$ cat config.mk
export PLATFORM = asap7
export DESIGN_NAME = wb_stage_pipelined
export DESIGN_NICKNAME = d
export VERILOG_FILES = /design/src/rtl/wb_pkg.sv /design/src/rtl/load_extend.sv /design/src/rtl/wb_stage_pipelined.sv
export SDC_FILE = /design/constraint.sdc
export NUM_CORES = 1
export LEC_CHECK = 0
export BUFFER_PORTS_ARGS = -buffer_cell BUFx2_ASAP7_75t_R
export CAP_MARGIN = 20
export CORE_UTILIZATION = 48
export CORNER = BC
export CTS_CLUSTER_SIZE = 20
export DETAILED_ROUTE_END_ITERATION = 8
export HOLD_SLACK_MARGIN = 12.0
export PLACE_DENSITY_LB_ADDON = 0.05
export SYNTH_ARGS = -nofsm -noshare
export SYNTH_HDL_FRONTEND = slang
export SYNTH_HIERARCHICAL = 1
export SYNTH_MINIMUM_KEEP_SIZE = 0
export SYNTH_SLANG_ARGS = --single-unit
$ cat constraint.sdc
# times in ps, capacitances in fF
create_clock -name Clk -period 560 [get_ports Clk]
set_input_delay 112 -clock Clk [delete_from_list [all_inputs] [get_ports Clk]]
set_output_delay 112 -clock Clk [all_outputs]
set_load 2 [all_outputs]
$ cat src/rtl/wb_pkg.sv
// Shared encodings for the MEM/WB write-back stage.
//   WbSel    : write-back source select (ALU / MEM / LINK; 3 is reserved and behaves as ALU)
//   LoadSize : load width (BYTE / HALF / WORD; 3 is reserved and behaves as WORD)
//   LINK_OFFSET : added to PC+4 to form the link address (PC+8)
package wb_pkg;

    localparam logic [1:0] WB_ALU  = 2'd0;
    localparam logic [1:0] WB_MEM  = 2'd1;
    localparam logic [1:0] WB_LINK = 2'd2;

    localparam logic [1:0] LD_BYTE = 2'd0;
    localparam logic [1:0] LD_HALF = 2'd1;
    localparam logic [1:0] LD_WORD = 2'd2;

    localparam int unsigned LINK_OFFSET = 4;

endpackage

$ cat src/rtl/load_extend.sv
// Big-endian load lane extraction with sign/zero extension. Purely combinational.
//   r_data_i        : raw word from data memory
//   byte_off_i      : address bits [1:0] of the load
//   load_size_i     : LD_BYTE / LD_HALF / LD_WORD
//   load_unsigned_i : 1 = zero-extend, 0 = sign-extend
//   data_o          : extended load value
// The addressed word occupies bits [31:0]; DATA_W must be at least 32.
module load_extend
    import wb_pkg::*;
#(
    parameter int unsigned DATA_W = 32
) (
    input  logic [DATA_W-1:0] r_data_i,
    input  logic [1:0]        byte_off_i,
    input  logic [1:0]        load_size_i,
    input  logic              load_unsigned_i,
    output logic [DATA_W-1:0] data_o
);

    logic [7:0]  byte_lane;
    logic [15:0] half_lane;

    always_comb begin
        // Offset 0 is the most significant byte of the word.
        unique case (byte_off_i)
            2'd0:    byte_lane = r_data_i[31:24];
            2'd1:    byte_lane = r_data_i[23:16];
            2'd2:    byte_lane = r_data_i[15:8];
            default: byte_lane = r_data_i[7:0];
        endcase
        // Only bit 1 of the offset picks the halfword; bit 0 is ignored.
        half_lane = byte_off_i[1] ? r_data_i[15:0] : r_data_i[31:16];
    end

    always_comb begin
        data_o = r_data_i;
        case (load_size_i)
            LD_BYTE: data_o = {{(DATA_W-8){byte_lane[7] & ~load_unsigned_i}}, byte_lane};
            LD_HALF: data_o = {{(DATA_W-16){half_lane[15] & ~load_unsigned_i}}, half_lane};
            default: data_o = r_data_i;
        endcase
    end

endmodule

$ cat src/rtl/wb_stage_pipelined.sv
// MEM/WB pipeline register fused with the write-back stage.
//   Clk, Rst_n        : rising-edge clock, asynchronous active-low reset
//   Stall, Flush      : hold the WB register / load a bubble (Flush wins)
//   *_In              : MEM-stage instruction fields captured each edge
//   RegWrite_Out, rDest_Out, regWriteData : register-file write port
//   Fwd_Valid, Fwd_Addr, Fwd_Data         : forwarding tap toward EX (mirrors write port)
//   RetireCount       : valid instructions that have left the WB register
// All outputs depend only on registered state; there is no input-to-output path.
module wb_stage_pipelined
    import wb_pkg::*;
#(
    parameter int unsigned DATA_W     = 32,
    parameter int unsigned REG_ADDR_W = 5,
    parameter int unsigned CNT_W      = 32
) (
    input  logic                  Clk,
    input  logic                  Rst_n,
    input  logic                  Stall,
    input  logic                  Flush,
    input  logic                  Valid_In,
    input  logic                  RegWrite_In,
    input  logic [1:0]            WbSel_In,
    input  logic [1:0]            LoadSize_In,
    input  logic                  LoadUnsigned_In,
    input  logic [1:0]            ByteOff_In,
    input  logic [DATA_W-1:0]     R_Data_In,
    input  logic [DATA_W-1:0]     ALUResult_In,
    input  logic [DATA_W-1:0]     PCPlus4_In,
    input  logic [REG_ADDR_W-1:0] rDest_In,
    output logic                  RegWrite_Out,
    output logic [REG_ADDR_W-1:0] rDest_Out,
    output logic [DATA_W-1:0]     regWriteData,
    output logic                  Fwd_Valid,
    output logic [REG_ADDR_W-1:0] Fwd_Addr,
    output logic [DATA_W-1:0]     Fwd_Data,
    output logic [CNT_W-1:0]      RetireCount
);

    logic                  valid_q;
    logic                  reg_write_q;
    logic [1:0]            wb_sel_q;
    logic [1:0]            load_size_q;
    logic                  load_unsigned_q;
    logic [1:0]            byte_off_q;
    logic [DATA_W-1:0]     r_data_q;
    logic [DATA_W-1:0]     alu_result_q;
    logic [DATA_W-1:0]     pc_plus4_q;
    logic [REG_ADDR_W-1:0] rdest_q;
    logic [CNT_W-1:0]      retire_cnt_q;
    logic [CNT_W-1:0]      retire_cnt_d;

    logic [DATA_W-1:0]     load_data;
    logic [DATA_W-1:0]     wb_data;
    logic                  wr_en;

    always_ff @(posedge Clk or negedge Rst_n) begin
        if (!Rst_n) begin
            valid_q         <= 1'b0;
            reg_write_q     <= 1'b0;
            wb_sel_q        <= '0;
            load_size_q     <= '0;
            load_unsigned_q <= 1'b0;
            byte_off_q      <= '0;
            r_data_q        <= '0;
            alu_result_q    <= '0;
            pc_plus4_q      <= '0;
            rdest_q         <= '0;
        end else if (Flush) begin
            // Clear every field so a bubble drives all-zero outputs.
            valid_q         <= 1'b0;
            reg_write_q     <= 1'b0;
            wb_sel_q        <= '0;
            load_size_q     <= '0;
            load_unsigned_q <= 1'b0;
            byte_off_q      <= '0;
            r_data_q        <= '0;
            alu_result_q    <= '0;
            pc_plus4_q      <= '0;
            rdest_q         <= '0;
        end else if (!Stall) begin
            valid_q         <= Valid_In;
            reg_write_q     <= RegWrite_In;
            wb_sel_q        <= WbSel_In;
            load_size_q     <= LoadSize_In;
            load_unsigned_q <= LoadUnsigned_In;
            byte_off_q      <= ByteOff_In;
            r_data_q        <= R_Data_In;
            alu_result_q    <= ALUResult_In;
            pc_plus4_q      <= PCPlus4_In;
            rdest_q         <= rDest_In;
        end
    end

    // An instruction is counted when it leaves the register: advanced or flushed.
    always_comb begin
        retire_cnt_d = retire_cnt_q;
        if (valid_q && (!Stall || Flush)) begin
            retire_cnt_d = retire_cnt_q + CNT_W'(1);
        end
    end

    always_ff @(posedge Clk or negedge Rst_n) begin
        if (!Rst_n) begin
            retire_cnt_q <= '0;
        end else begin
            retire_cnt_q <= retire_cnt_d;
        end
    end

    load_extend #(
        .DATA_W (DATA_W)
    ) u_load_extend (
        .r_data_i        (r_data_q),
        .byte_off_i      (byte_off_q),
        .load_size_i     (load_size_q),
        .load_unsigned_i (load_unsigned_q),
        .data_o          (load_data)
    );

    always_comb begin
        wb_data = alu_result_q;
        case (wb_sel_q)
            WB_MEM:  wb_data = load_data;
            WB_LINK: wb_data = pc_plus4_q + DATA_W'(LINK_OFFSET);
            default: wb_data = alu_result_q;
        endcase
    end

    assign wr_en        = valid_q & reg_write_q & (rdest_q != '0);

    assign RegWrite_Out = wr_en;
    assign rDest_Out    = rdest_q;
    assign regWriteData = wb_data;
    assign Fwd_Valid    = wr_en;
    assign Fwd_Addr     = rdest_q;
    assign Fwd_Data     = wb_data;
    assign RetireCount  = retire_cnt_q;

endmodule

$ cat asap7_excerpts/config.mk
# From asap7/config.mk (excerpt)
# The design's config.mk overrides what is set with ?=.
export DONT_USE_CELLS          = *x1p*_ASAP7* *xp*_ASAP7*
export DONT_USE_CELLS          += SDF* ICG*
export PLACE_DENSITY ?= 0.60
export MIN_ROUTING_LAYER       ?= M2
export MIN_CLK_ROUTING_LAYER   ?= M4
export MAX_ROUTING_LAYER       ?= M7
$ cat asap7_excerpts/tech.lef
# From asap7/lef/asap7_tech_1x_201209.lef (excerpt)
LAYER M1
  TYPE ROUTING ;
  DIRECTION VERTICAL ;
  PITCH 0.036 ;
  WIDTH 0.018 ;
END M1
LAYER M2
  TYPE ROUTING ;
  DIRECTION HORIZONTAL ;
  WIDTH 0.018 ;
  PITCH 0.045 0.036 ;
END M2
LAYER M3
  TYPE ROUTING ;
  DIRECTION VERTICAL ;
  PITCH 0.036 ;
  WIDTH 0.018 ;
END M3
LAYER M4
  TYPE ROUTING ;
  DIRECTION HORIZONTAL ;
  PITCH 0.048 ;
  WIDTH 0.024 ;
END M4
LAYER M5
  TYPE ROUTING ;
  DIRECTION VERTICAL ;
  PITCH 0.048 ;
  WIDTH 0.024 ;
END M5
LAYER M6
  TYPE ROUTING ;
  DIRECTION HORIZONTAL ;
  PITCH 0.064 ;
  WIDTH 0.032 ;
END M6
LAYER M7
  TYPE ROUTING ;
  DIRECTION VERTICAL ;
  PITCH 0.064 ;
  WIDTH 0.032 ;
  TYPE ROUTING ;
  DIRECTION VERTICAL ;
END M7
# From asap7/lef/asap7sc7p5t_28_R_1x_220121a.lef (excerpt)
SITE asap7sc7p5t
  CLASS CORE ;
  SIZE 0.054 BY 0.270 ;
END asap7sc7p5t
$ cat asap7_excerpts/setRC.tcl
# From asap7/setRC.tcl (excerpt)
# kohm/um and fF/um, for estimates until the routed wires are extracted.
set_layer_rc -layer M2 -resistance 4.62311E-02 -capacitance 1.84542E-01
set_layer_rc -layer M3 -resistance 3.63251E-02 -capacitance 1.53955E-01
set_layer_rc -layer M4 -resistance 2.03083E-02 -capacitance 1.89434E-01
set_layer_rc -layer M5 -resistance 1.93005E-02 -capacitance 1.71593E-01
set_layer_rc -layer M6 -resistance 1.18619E-02 -capacitance 1.76146E-01
set_layer_rc -layer M7 -resistance 1.25311E-02 -capacitance 1.47030E-01
set_wire_rc -signal -resistance 3.23151E-02 -capacitance 1.73323E-01
set_wire_rc -clock -resistance 5.13971E-02 -capacitance 1.44549E-01
$ cat asap7_excerpts/cells.lib
/* An excerpt, not the whole library; the values are those that the flow read. Cells: for some kinds
   of gate, the type with the most instances after synthesis of the first run. Some cells of the
   worst setup path after synthesis of the first run are included. Some of that path's arcs have
   their delay table, with only the index points near the path's slews and loads. Of an arc's
   conditions, only those that set its delay on the path are kept. All files have the units and
   conditions of the first. Other cells, attributes and tables are omitted. */
/* asap7/lib/NLDM/asap7sc7p5t_AO_RVT_FF_nldm_211120.lib.gz */
library (asap7sc7p5t_AO_RVT_FF_nldm_211120) {
  delay_model : table_lookup;
  capacitive_load_unit (1,ff);
  leakage_power_unit : "1pW";
  time_unit : "1ps";
  voltage_unit : "1V";
  input_threshold_pct_fall : 50;
  input_threshold_pct_rise : 50;
  nom_temperature : 0;
  nom_voltage : 0.77;
  output_threshold_pct_fall : 50;
  output_threshold_pct_rise : 50;
  slew_lower_threshold_pct_fall : 10;
  slew_lower_threshold_pct_rise : 10;
  slew_upper_threshold_pct_fall : 90;
  slew_upper_threshold_pct_rise : 90;
  operating_conditions (PVT_0P77V_0C) {
    process : 1;
    temperature : 0;
    voltage : 0.77;
  }
  lu_table_template (delay_template_7x7_x1) {
    variable_1 : input_net_transition;
    variable_2 : total_output_net_capacitance;
  }
  cell (AO21x1_ASAP7_75t_R) {
    area : 0.08748;
    leakage_power () {
      value : 82.0151;
    }
    pin (Y) {
      direction : output;
      function : "(A1 * A2) + (B)";
      max_capacitance : 46.08;
      timing () {
        related_pin : "A2";
        timing_sense : positive_unate;
        timing_type : combinational;
        cell_fall (delay_template_7x7_x1) {
          index_1 ("20, 40");
          index_2 ("1.44, 2.88");
          values ( \
            "19.6835, 23.4778", \
            "23.4258, 27.2584" \
          );
        }
      }
    }
    pin (A1) {
      direction : input;
      capacitance : 0.620008;
    }
    pin (A2) {
      direction : input;
      capacitance : 0.634173;
    }
    pin (B) {
      direction : input;
      capacitance : 0.634463;
    }
  }
  cell (AO222x2_ASAP7_75t_R) {
    area : 0.17496;
    pin (Y) {
      direction : output;
      function : "(A1 * A2) + (B1 * B2) + (C1 * C2)";
      max_capacitance : 92.16;
      timing () {
        related_pin : "B1";
        timing_sense : positive_unate;
        timing_type : combinational;
        when : "(A1 * !A2 * B2 * C1 * !C2)";
        cell_fall (delay_template_7x7_x1) {
          index_1 ("5, 10");
          index_2 ("1.44, 2.88");
          values ( \
            "29.5443, 32.6247", \
            "30.5994, 33.7023" \
          );
        }
      }
    }
    pin (A1) {
      direction : input;
      capacitance : 0.612009;
    }
    pin (A2) {
      direction : input;
      capacitance : 0.577875;
    }
    pin (B1) {
      direction : input;
      capacitance : 0.608173;
    }
    pin (B2) {
      direction : input;
      capacitance : 0.561761;
    }
    pin (C1) {
      direction : input;
      capacitance : 0.652363;
    }
    pin (C2) {
      direction : input;
      capacitance : 0.609353;
    }
  }
}
/* asap7/lib/NLDM/asap7sc7p5t_INVBUF_RVT_FF_nldm_220122.lib.gz */
library (asap7sc7p5t_INVBUF_RVT_FF_nldm_211120) {
  lu_table_template (delay_template_7x7_x1) {
    variable_1 : input_net_transition;
    variable_2 : total_output_net_capacitance;
  }
  cell (BUFx6f_ASAP7_75t_R) {
    area : 0.1458;
    pin (Y) {
      direction : output;
      function : "A";
      max_capacitance : 184.32;
      timing () {
        related_pin : "A";
        timing_sense : positive_unate;
        timing_type : combinational;
        cell_fall (delay_template_7x7_x1) {
          index_1 ("10, 20");
          index_2 ("5.76, 11.52");
          values ( \
            "14.9841, 17.745", \
            "18.0847, 20.795" \
          );
        }
      }
    }
    pin (A) {
      direction : input;
      capacitance : 1.33316;
    }
  }
  cell (INVx1_ASAP7_75t_R) {
    area : 0.04374;
    pin (Y) {
      direction : output;
      function : "!A";
      max_capacitance : 46.08;
      timing () {
        related_pin : "A";
        timing_sense : negative_unate;
        timing_type : combinational;
        cell_rise (delay_template_7x7_x1) {
          index_1 ("5, 10, 20");
          index_2 ("2.88, 5.76");
          values ( \
            "10.9386, 18.4988", \
            "12.5882, 20.1878", \
            "16.0743, 23.6779" \
          );
        }
      }
    }
    pin (A) {
      direction : input;
      capacitance : 0.683716;
    }
  }
}
/* asap7/lib/NLDM/asap7sc7p5t_OA_RVT_FF_nldm_211120.lib.gz */
library (asap7sc7p5t_OA_RVT_FF_nldm_211120) {
  lu_table_template (delay_template_7x7_x1) {
    variable_1 : input_net_transition;
    variable_2 : total_output_net_capacitance;
  }
  cell (OA211x2_ASAP7_75t_R) {
    area : 0.11664;
    pin (Y) {
      direction : output;
      function : "(A1 * B * C) + (A2 * B * C)";
      max_capacitance : 92.16;
      timing () {
        related_pin : "B";
        timing_sense : positive_unate;
        timing_type : combinational;
        when : "(A1 * A2 * C)";
        cell_fall (delay_template_7x7_x1) {
          index_1 ("5, 10, 20");
          index_2 ("1.44, 2.88");
          values ( \
            "25.5709, 28.4498", \
            "27.1545, 30.0301", \
            "30.2822, 33.1619" \
          );
        }
      }
    }
    pin (A1) {
      direction : input;
      capacitance : 0.541166;
    }
    pin (A2) {
      direction : input;
      capacitance : 0.570419;
    }
    pin (B) {
      direction : input;
      capacitance : 0.437017;
    }
    pin (C) {
      direction : input;
      capacitance : 0.447261;
    }
  }
}
/* asap7/lib/NLDM/asap7sc7p5t_SIMPLE_RVT_FF_nldm_211120.lib.gz */
library (asap7sc7p5t_SIMPLE_RVT_FF_nldm_250407) {
  lu_table_template (delay_template_7x7) {
    variable_1 : input_net_transition;
    variable_2 : total_output_net_capacitance;
  }
  cell (AND2x2_ASAP7_75t_R) {
    area : 0.08748;
    cell_leakage_power : 91.3895;
    leakage_power () {
      value : 91.3895;
    }
    pin (Y) {
      direction : output;
      function : "(A * B)";
      max_capacitance : 92.16;
    }
    pin (A) {
      direction : input;
      capacitance : 0.565527;
    }
    pin (B) {
      direction : input;
      capacitance : 0.577011;
    }
  }
  cell (OR2x2_ASAP7_75t_R) {
    area : 0.08748;
    pin (Y) {
      direction : output;
      function : "(A) + (B)";
      max_capacitance : 92.16;
      timing () {
        related_pin : "B";
        timing_sense : positive_unate;
        timing_type : combinational;
        cell_fall (delay_template_7x7) {
          index_1 ("5, 10");
          index_2 ("1.44, 2.88");
          values ( \
            "16.225, 18.6723", \
            "17.7157, 20.1673" \
          );
        }
      }
    }
    pin (A) {
      direction : input;
      capacitance : 0.574119;
    }
    pin (B) {
      direction : input;
      capacitance : 0.572042;
    }
  }
}
/* asap7/lib/NLDM/asap7sc7p5t_SEQ_RVT_FF_nldm_220123.lib */
library (asap7sc7p5t_SEQ_RVT_FF_nldm_220123) {
  lu_table_template (delay_template_7x7) {
    variable_1 : input_net_transition;
    variable_2 : total_output_net_capacitance;
  }
  cell (DFFASRHQNx1_ASAP7_75t_R) {
    area : 0.37908;
    leakage_power () {
      value : 190.671;
    }
    pin (QN) {
      direction : output;
      function : "IQN";
      max_capacitance : 46.08;
      timing () {
        related_pin : "CLK";
        timing_sense : non_unate;
        timing_type : rising_edge;
        cell_fall (delay_template_7x7) {
          index_1 ("5, 10");
          index_2 ("0.72, 1.44");
          values ( \
            "36.5224, 40.4407", \
            "38.0546, 41.9779" \
          );
        }
      }
    }
    pin (CLK) {
      direction : input;
      capacitance : 0.503152;
    }
    pin (D) {
      direction : input;
      capacitance : 0.623429;
    }
    pin (RESETN) {
      direction : input;
      capacitance : 0.802909;
    }
    pin (SETN) {
      direction : input;
      capacitance : 1.16446;
    }
    ff (IQN,IQNN) {
      clear : "!SETN";
      clocked_on : "CLK";
      next_state : "!D";
      preset : "!RESETN";
    }
  }
}
### Cells and area after synthesis of the first run, for the excerpt's cell types

Instances and area:

| cell | count | total area (µm²) |
|---|---|---|
| AND2x2 | 231 | 20.208 |
| AO21x1 | 167 | 14.609 |
| DFFASRHQNx1 | 142 | 53.829 |
| INVx1 | 115 | 5.030 |
| AO222x2 | 14 | 2.449 |
| OR2x2 | 12 | 1.050 |
| OA211x2 | 11 | 1.283 |
| BUFx6f | 4 | 0.583 |
| types not in the excerpt (31) | 369 | 38.272 |
| all cells | 1065 | 137.314 |

### Slew, load and delay along the worst setup path after synthesis of the first run

OpenSTA, ideal clock, no wires.

| start of the path | value |
|---|---|
| path kind | register -> output |
| launch clock arrival | 0.0 ps |

Arc by arc:

| cell | arc | edge in and out | input transition (ps) | load (fF) | cell delay (ps) |
|---|---|---|---|---|---|
| DFFASRHQNx1 | CLK->QN | rise->fall | 0.0 | 0.68 | 34.8 |
| INVx1 | A->Y | fall->rise | 14.1 | 4.65 | 18.7 |
| INVx1 | A->Y | rise->fall | 30.1 | 3.13 | 17.2 |
| AO21x1 | A2->Y | fall->fall | 21.7 | 1.81 | 21.0 |
| AO22x2 | B1->Y | fall->fall | 12.5 | 5.06 | 26.7 |
| BUFx6f | A->Y | fall->fall | 17.1 | 5.77 | 17.2 |
| AO222x2 | B1->Y | fall->fall | 8.6 | 0.57 | 28.4 |
| OR2x2 | B->Y | fall->fall | 9.0 | 0.43 | 15.7 |
| OA211x2 | B->Y | fall->fall | 5.6 | 0.53 | 24.0 |
| AO221x1 | C->Y | fall->fall | 9.1 | 2.58 | 27.8 |
| BUFx2 | A->Y | fall->fall | 17.7 | 2.00 | 18.3 |

| end of the path | value |
|---|---|
| data arrival time | 249.8 ps |
| required time | 448.0 ps |
| setup slack | 198.2 ps |

==> impl_metrics.tcl, run 1 <==
set metrics [dict create \
    synth_cells 1065 \
    cts.path.max_buffers 2 \
    p_switching_uw 330 \
    finalMaxSlewViolations 0 \
    via_count 10470 \
    ys_seq_area_frac 0.392 \
    start_kind "flop" \
    yosysTopAreaCell "DFFASRHQNx1" \
    synth_area_per_cell_sq_um 0.129 \
    critPathMaxFanout 25 \
    cts.clk_slew.worst_paths_ps 13 \
    cts_setup_buffers 0 \
    cp_num_buf_inv 3 \
    port_buffers 221 \
    worstMarginPinSlew_ps 185 \
    clock_sinks 142 \
    p_leak_uw 0.0861 \
    report.final.hold_viol_count 0 \
    num_io_pins 222 \
    yosysMostFrequentCell "AND2x2" \
    grt_pass1_vias 9248 \
    synth_cell_type_count 39 \
    dpl.hpwl_microns 2390 \
    rsz0062_at_grt "false" \
    netlist_area_sq_um 137 \
    relSlewSlack 0.421 \
    path_delay_family "compound AO/OA/AOI/OAI gates" \
    max_stage_delay_ps 56 \
    grt_max_degree 80 \
    cap_violations 0 \
    rows 62 \
    antenna_left 0 \
    drive_above_1_share 0.436 \
    cts_tree "done" \
    synth_top_area_share 0.392 \
    worstSetupPathType "flop to output pin" \
    synth-main-ff-cell "DFFASRHQNx1" \
    drt_iter0_drc 343 \
    tns_ps 0 \
    whs_ps 42.0 \
    yosysWarnings 33 \
    initial_core_util 0.487 \
    die_w_microns 18.9 \
    rrSetupSlack_ps 303 \
    antenna_cells 0 \
    fin_cells 1481 \
    p_clk_frac 0.390 \
    period_needed_ps 523 \
    fin_crit_sh 0.934 \
    dp_cells 1449 \
    root_buffer "BUFx4" \
    place_congestion 0.573 \
    skew_ps 4.23 \
    critPathArrivalTime_ps 411 \
    fin_nets 1459 \
    wl_m4_microns 289 \
    hold_class "flop to flop" \
    ys_seq_elements 142 \
    p_seq_frac 0.336 \
    grtUsageTotal 0.109 \
    grt_pass1_wl_microns 4960 \
    die_h_microns 18.9 \
    drt-total-wl_microns 3250 \
    path_cells "INVx1, INVx1, AO21x1, AO22x2, AO222x2, OR2x2, OA211x2, AO221x1, BUFx2" \
    gr-total-overflow 0 \
    clk_latency_ps 64 \
    drtPass1Iterations 5 \
    wl_m2_microns 1280 \
    core_area_sq_um 282 \
    p_comb_frac 0.274 \
    peakVddDrop_v 0.00206 \
    cpMostUsedCell "INVx1" \
    sw_frac_of_total 0.336 \
    setup_violations 0 \
    intPower_uw 652 \
    fmax_ghz 1.91 \
    power.density_nw_per_um2 6090 \
    wire_per_inst_microns 2.19 \
    synthTopCellsByArea "DFFASRHQNx1 39%, AND2x2 15%, AO21x1 11%" \
    post_drt_via_cell_ratio 7.07 \
    status "complete, no violations" \
    areaGrowthSynthToFinish_pct 17.4 \
    dieArea_sq_um 358 \
    synth_common_cells "231 x AND2x2, 167 x AO21x1, 142 x DFFASRHQNx1, 115 x INVx1, 104 x BUFx2" \
    critPathRequiredTime_ps 448 \
    drc_errors 0 \
    cts_htree_levels 4 \
    wl_m3_microns 1560 \
    crit_path_end_kind "output pin" \
    cts_resized 0 \
    synthArstFlopShare 1.00 \
    crit_slowest_cell "INVx1" \
    hold_buffers 0 \
    cts_buffers 17 \
]
placed cells by master, fill, tap and decap left out, types with 20 or more instances in the layout:
cell type    Yosys  layout
AND2x2         231     231
OA21x2          20      20
BUFx2          104     221
OR3x1           28      28
NOR2x1          50      50
AO221x1         29      29
INVx1          115     113
DFFASRHQNx1    142     142
TIEHIx1          1     142
AO21x1         167     167
AO22x1          25      25
power groups by stage:
stage | Sequential (uW) | Combinational, uW | Clock (uW)
detailed placement | 336 | 268 | 0
CTS | 330 | 269 | 387
floorplan | 332 | 205 | 0
global placement | 336 | 268 | 0
finish | 330 | 269 | 383
global route | 332 | 282 | 400
logic make-up (layout without fill, tap and decap cells):
| group | Yosys count | after routing | share of synthesized area |
|---|---|---|---|
| AOI/OAI and AO/OA | 296 | 296 | 0.231 |
| other | 1 | 142 | 0.000319 |
| and+or+nand+nor | 371 | 371 | 0.245 |
| DFF | 142 | 142 | 0.392 |
| buffers and inverters | 227 | 378 | 0.0989 |
| xor gates and xnor gates | 28 | 28 | 0.0329 |
worst register-to-register path, stage delays in order (launching register included):
cell         delay, ps
DFFASRHQNx1         54
OR5x1               43
OR4x2               41
OR3x2               43
OR3x4               40
XNOR2x2             21
flip-flops by register name, indices dropped and copies added (netlist names):
register,flops
valid_q,1
r_data_q,32
alu_result_q,32
RetireCount,32
wb_sel_q,2
byte_off_q,2
pc_plus4_q,32
Fwd_Addr,5
load_unsigned_q,1
reg_write_q,1
load_size_q,2
routing by layer:
layer  up-vias  share of wire  GRT usage
M7           -              0          0
M6           0              0          0
M5           0          0.037     0.0307
M4         141          0.089     0.0304
M3         695           0.48      0.212
M2        5695           0.39      0.262
M1        3939              -          -
path summary, 6_finish.rpt:
kind / startpoint / end / cells past startpoint
worst max-delay path: byte_off_q[1] / regWriteData[14] / 9
worst min-delay path: RetireCount[31] / RetireCount[31] / 2
worst max register to register: RetireCount[4] / RetireCount[22] / 5
worst min register to register: RetireCount[31] / RetireCount[31] / 2
max in group asynchronous: Rst_n / r_data_q[8] / 2
min in group asynchronous: Rst_n / pc_plus4_q[16] / 1
final cells by class:
cell class,count,area [sq um]
clock buffers,21,4.08
clock inverters,10,1.14
fillers,1632,121
inverters,115,5.07
multi-input cells,695,69.9
flip-flops and latches,142,53.8
well taps,124,3.62
tie cells,142,6.21
repair buffers,232,17.4
per-stage QoR:
stage          utilization  power, uW  setup slack (ps)  instance area (sq um)
3_3_place_gp         0.552        603               117                    156
2_1_floorplan            -        537               198                    143
3_5_place_dp         0.552        604               112                    156
6_report             0.572        982              36.7                    161
4_1_cts              0.571        986              42.9                    161
5_1_grt              0.572       1010              24.5                    161
Note: power is estimated with default switching activity, not from simulation.
==> run 2, diff against run 1 <==
CORE_UTILIZATION = 55   (was 48)
PLACE_DENSITY = 0.86   (was not set)
PLACE_DENSITY_LB_ADDON = not set   (was 0.05)
==> run 2 against run 1 <==
  * Combinational power is essentially flat
  * Largest power group unchanged
  * Hold slack lost 0.21 ps
  * Global-route usage grew 0.97 points
  * Largest cell class unchanged
  * Clock skew shrank 0.44 ps
  * Fmax grew 1.0%
  * Via count is 1.1% higher
  * Clock power down 4%
  * Critical path depth unchanged
==> impl_metrics.tcl, run 2 (synthesis results as in run 1) <==
set metrics [dict create \
    hold_class "flop to flop" \
    path_cells "INVx1, INVx1, AO21x1, AO22x2, AO222x2, OR2x2, OA211x2, AO221x1, BUFx2" \
    wire_per_inst_microns 2.15 \
    worstSetupPathType "flop to output pin" \
    cts.clk_slew.worst_paths_ps 14 \
    place_congestion 0.601 \
    port_buffers 221 \
    power.density_nw_per_um2 6010 \
    skew_ps 3.79 \
    final_common_cell "AND2x2" \
    die_w_microns 17.8 \
    worstMarginPinSlew_ps 193 \
    clk_latency_ps 62 \
    gr-total-overflow 0 \
    period_needed_ps 518 \
    ff_latch_area_sq_um 53.8 \
    crit_slowest_cell "INVx1" \
    cts_htree_levels 4 \
    dpl.hpwl_microns 2310 \
    post_drt_via_cell_ratio 7.20 \
    setup_violations 0 \
    design_area_sq_um 161 \
    report.final.hold_viol_count 0 \
    die_h_microns 17.8 \
    rrSetupSlack_ps 303 \
    grt_pass1_vias 9696 \
    grt_pass1_wl_microns 4910 \
    fin_nets 1458 \
    path_delay_family "compound AO/OA/AOI/OAI gates" \
    drt-total-wl_microns 3160 \
    cts_tree "done" \
    relSlewSlack 0.398 \
    fin_crit_sh 0.925 \
    critPathMaxFanout 25 \
    drtPass1Iterations 6 \
    hold_buffers 0 \
    grt_max_degree 147 \
    drc_errors 0 \
    crit_path_end_kind "output pin" \
    cts.path.max_buffers 2 \
    via_count 10587 \
    cts_setup_buffers 0 \
    cts_resized 0 \
    antenna_cells 0 \
    clock_sinks 142 \
    tns_ps 0 \
    antenna_left 0 \
    num_io_pins 222 \
    critPathArrivalTime_ps 406 \
    cpMostUsedCell "INVx1" \
    rsz0062_at_grt "false" \
    rows 58 \
    finalMaxSlewViolations 0 \
    cp_num_buf_inv 3 \
    drt_iter0_drc 368 \
    status "complete, no violations" \
    root_buffer "BUFx4" \
    p_leak_uw 0.0860 \
    place_area_sq_um 155 \
    cts_buffers 17 \
    multi_input_area_sq_um 69.9 \
    max_stage_delay_ps 56 \
    critPathRequiredTime_ps 448 \
    initial_core_util 0.556 \
    dp_cells 1439 \
    peakVddDrop_v 0.00460 \
    start_kind "flop" \
    areaGrowthSynthToFinish_pct 17.3 \
    fin_cells 1471 \
    final_cell_mix "231 x AND2x2, 220 x BUFx2, 167 x AO21x1, 142 x DFFASRHQNx1, 142 x TIEHIx1" \
    nFillCells 1335 \
    grtUsageTotal 0.119 \
    dieArea_sq_um 317 \
    final_util 0.652 \
    core_area_sq_um 247 \
    cap_violations 0 \
    fmax_ghz 1.93 \
    drive_above_1_share 0.435 \
]
==> run 2: cell type report <==
| cell class | instances | share of cell area |
|---|---|---|
| clock buffers | 19 | 0.0234 |
| tie cells | 142 | 0.0386 |
| repair buffers | 231 | 0.109 |
| multi-input cells | 695 | 0.434 |
| inverters | 115 | 0.0315 |
| flip-flops and latches | 142 | 0.334 |
| clock inverters | 11 | 0.00878 |
| well taps | 116 | 0.0210 |
==> run 2: worst register-to-register path: stages (launching register included) <==
cell and delay (ps):
DFFASRHQNx1 54, OR5x1 44, OR4x2 40, OR3x2 43, OR3x4 41, XNOR2x2 21
==> run 2: worst paths after layout <==
kind | start | to | depth (start not counted)
max | byte_off_q[1] | regWriteData[14] | 9
min | RetireCount[31] | RetireCount[31] | 2
max reg2reg | RetireCount[4] | RetireCount[22] | 5
min reg2reg | RetireCount[31] | RetireCount[31] | 2
max in group asynchronous | Rst_n | alu_result_q[22] | 3
min in group asynchronous | Rst_n | pc_plus4_q[25] | 1
==> run 2: report_power, final <==
group          leakage [uW]  internal [uW]  switching, uW
Clock               0.00435            201            167
Sequential           0.0154            301           29.3
Combinational        0.0662            137            133
Total                0.0860            639            329
==> run 2: routing by layer <==
metal  wire length (microns)  vias to the layer above  GRT usage
M1                         -                     3936          -
M2                      1080                     5625      0.272
M3                      1530                      873      0.237
M4                       398                      151     0.0347
M5                       151                        2     0.0390
M6                         1                        0          0
M7                         0                        -          0
==> run 2: per-stage QoR <==
stage	total power, uW	setup slack, ps	hold WS, ps
finish	968	41.9	41.8
global route	996	27.1	43.8
floorplan	537	198	40.5
detailed placement	604	116	41.8
global placement	600	121	41.7
CTS	968	48.7	42.0
==> run 3, diff against run 2 <==
clock period = 550 ps   (was 560 ps; I/O delays follow)
==> run 3 against run 2 <==
  * Combinational power about the same
  * Clock skew is 1.9 ps higher
  * Sequential power rose by 2%
  * Global-route usage up 0.062 points
  * Sequential cell count did not move
  * Count of clock-buffer cells in the layout up 4
  * Non-clock buffer count stayed put
  * Clock power increased by 9.2%
  * Sequential share of layout area barely moved
==> impl_metrics.tcl, run 3 (synthesis results as in run 1) <==
set metrics [dict create \
    core_area_sq_um 247 \
    cts_buffers 17 \
    path_cells "INVx1, INVx1, AO21x1, AO22x2, AO222x2, OR2x2, OA211x2, AO221x1, BUFx2" \
    fin_crit_sh 0.938 \
    place_congestion 0.605 \
    via_count 10694 \
    status "complete, no violations" \
    period_needed_ps 516 \
    cp_num_buf_inv 3 \
    worstSetupPathType "flop to output pin" \
    fin_cells 1473 \
    nFillCells 1335 \
    max_stage_delay_ps 54 \
    areaGrowthSynthToFinish_pct 17.2 \
    grtUsageTotal 0.119 \
    whs_ps 42.2 \
    relSlewSlack 0.472 \
    min_from "RetireCount[31]" \
    post_drt_via_cell_ratio 7.26 \
    final_util 0.652 \
    hold_buffers 0 \
    cts.clk_slew.worst_paths_ps 13 \
    r2r-start "RetireCount[4]" \
    antenna_cells 0 \
    hold_class "flop to flop" \
    drive_above_1_share 0.436 \
    grt_pass1_vias 9634 \
    reg2reg_depth 5 \
    skew_ps 5.69 \
    fmax_ghz 1.94 \
    worst-path-stages 9 \
    report.final.hold_viol_count 0 \
    power.density_nw_per_um2 6290 \
    rows 58 \
    cts_setup_buffers 0 \
    cpMostUsedCell "INVx1" \
    crit_slowest_cell "INVx1" \
    path_delay_family "compound AO/OA/AOI/OAI gates" \
    start_kind "flop" \
    dp_cells 1441 \
    fin_nets 1458 \
    drt_iter0_drc 373 \
    setup_violations 0 \
    critPathArrivalTime_ps 406 \
    final_cell_mix "231 x AND2x2, 222 x BUFx2, 167 x AO21x1, 142 x DFFASRHQNx1, 142 x TIEHIx1" \
    critPathMaxFanout 25 \
    p_leak_uw 0.0860 \
    multi_input_area_sq_um 69.9 \
    tns_ps 0 \
    antenna_left 0 \
    rsz0062_at_grt "false" \
    num_io_pins 222 \
    drtPass1Iterations 4 \
    drt-total-wl_microns 3180 \
    critPathRequiredTime_ps 440 \
    root_buffer "BUFx4" \
    die_h_microns 17.8 \
    crit_path_end_kind "output pin" \
    startpoint "byte_off_q[1]" \
    cts_resized 0 \
    cap_violations 0 \
    gr-total-overflow 0 \
    finalMaxSlewViolations 0 \
    ff_latch_area_sq_um 53.8 \
    cts_htree_levels 4 \
    wire_per_inst_microns 2.16 \
    clock_sinks 142 \
    worstMarginPinSlew_ps 169 \
    dieArea_sq_um 317 \
    clk_latency_ps 64 \
    cts_tree "done" \
    die_w_microns 17.8 \
    dpl.hpwl_microns 2350 \
    cts.path.max_buffers 2 \
    initial_core_util 0.556 \
    peakVddDrop_v 0.00315 \
    final_common_cell "AND2x2" \
    whs_path_depth 2 \
    port_buffers 221 \
    grt_pass1_wl_microns 4910 \
    drc_errors 0 \
    grt_max_degree 83 \
]
## run 3: cell count changes in the layout (fill, tap and decap cells not counted), moves of 2 or more
cell     delta
BUFx12      +2
BUFx16f     -2
BUFx2       +2
INVx3       -3
## run 3: worst paths after layout
kind,end,slack (ps)
worst max-delay path,Fwd_Data[14],34
worst min-delay path,RetireCount[31],42
worst max register to register,RetireCount[22],289
worst min register to register,RetireCount[31],42
max in group asynchronous,alu_result_q[26],384
min in group asynchronous,pc_plus4_q[28],47
## run 3: where the power goes
group / total (uW) / leakage [uW] / switching [uW] / internal [uW]
clock: 402 / 0.00480 / 169 / 233
sequential: 337 / 0.0154 / 30.3 / 307
combinational: 273 / 0.0657 / 135 / 138
total: 1010 / 0.0860 / 335 / 678
## run 3: per-stage QoR
step | cell area [sq um] | total power (uW) | setup WS, ps
finish | 161 | 1010 | 33.9
global placement | 155 | 611 | 114
floorplan | 143 | 546 | 190
CTS | 161 | 1010 | 40.9
global route | 161 | 1040 | 23.7
detailed placement | 155 | 615 | 109
## run 3: final cells by class
cell class	instances	area share
clock buffers	23	0.0273
clock inverters	9	0.00661
inverters	115	0.0315
multi-input cells	695	0.434
flip-flops and latches	142	0.334
well taps	116	0.0210
tie cells	142	0.0386
repair buffers	231	0.106
## run 3: worst min-delay path, stage by stage (launching register included)
cell         delay, ps
DFFASRHQNx1         38
INVx1                9
XNOR2x1              7
## run 3: metal layers
metal | routed length [microns] | GRT usage
M2 | 1070 | 0.270
M3 | 1530 | 0.235
M4 | 413 | 0.0385
M5 | 166 | 0.0442
M6 | 0 | 0
M7 | 0 | 0
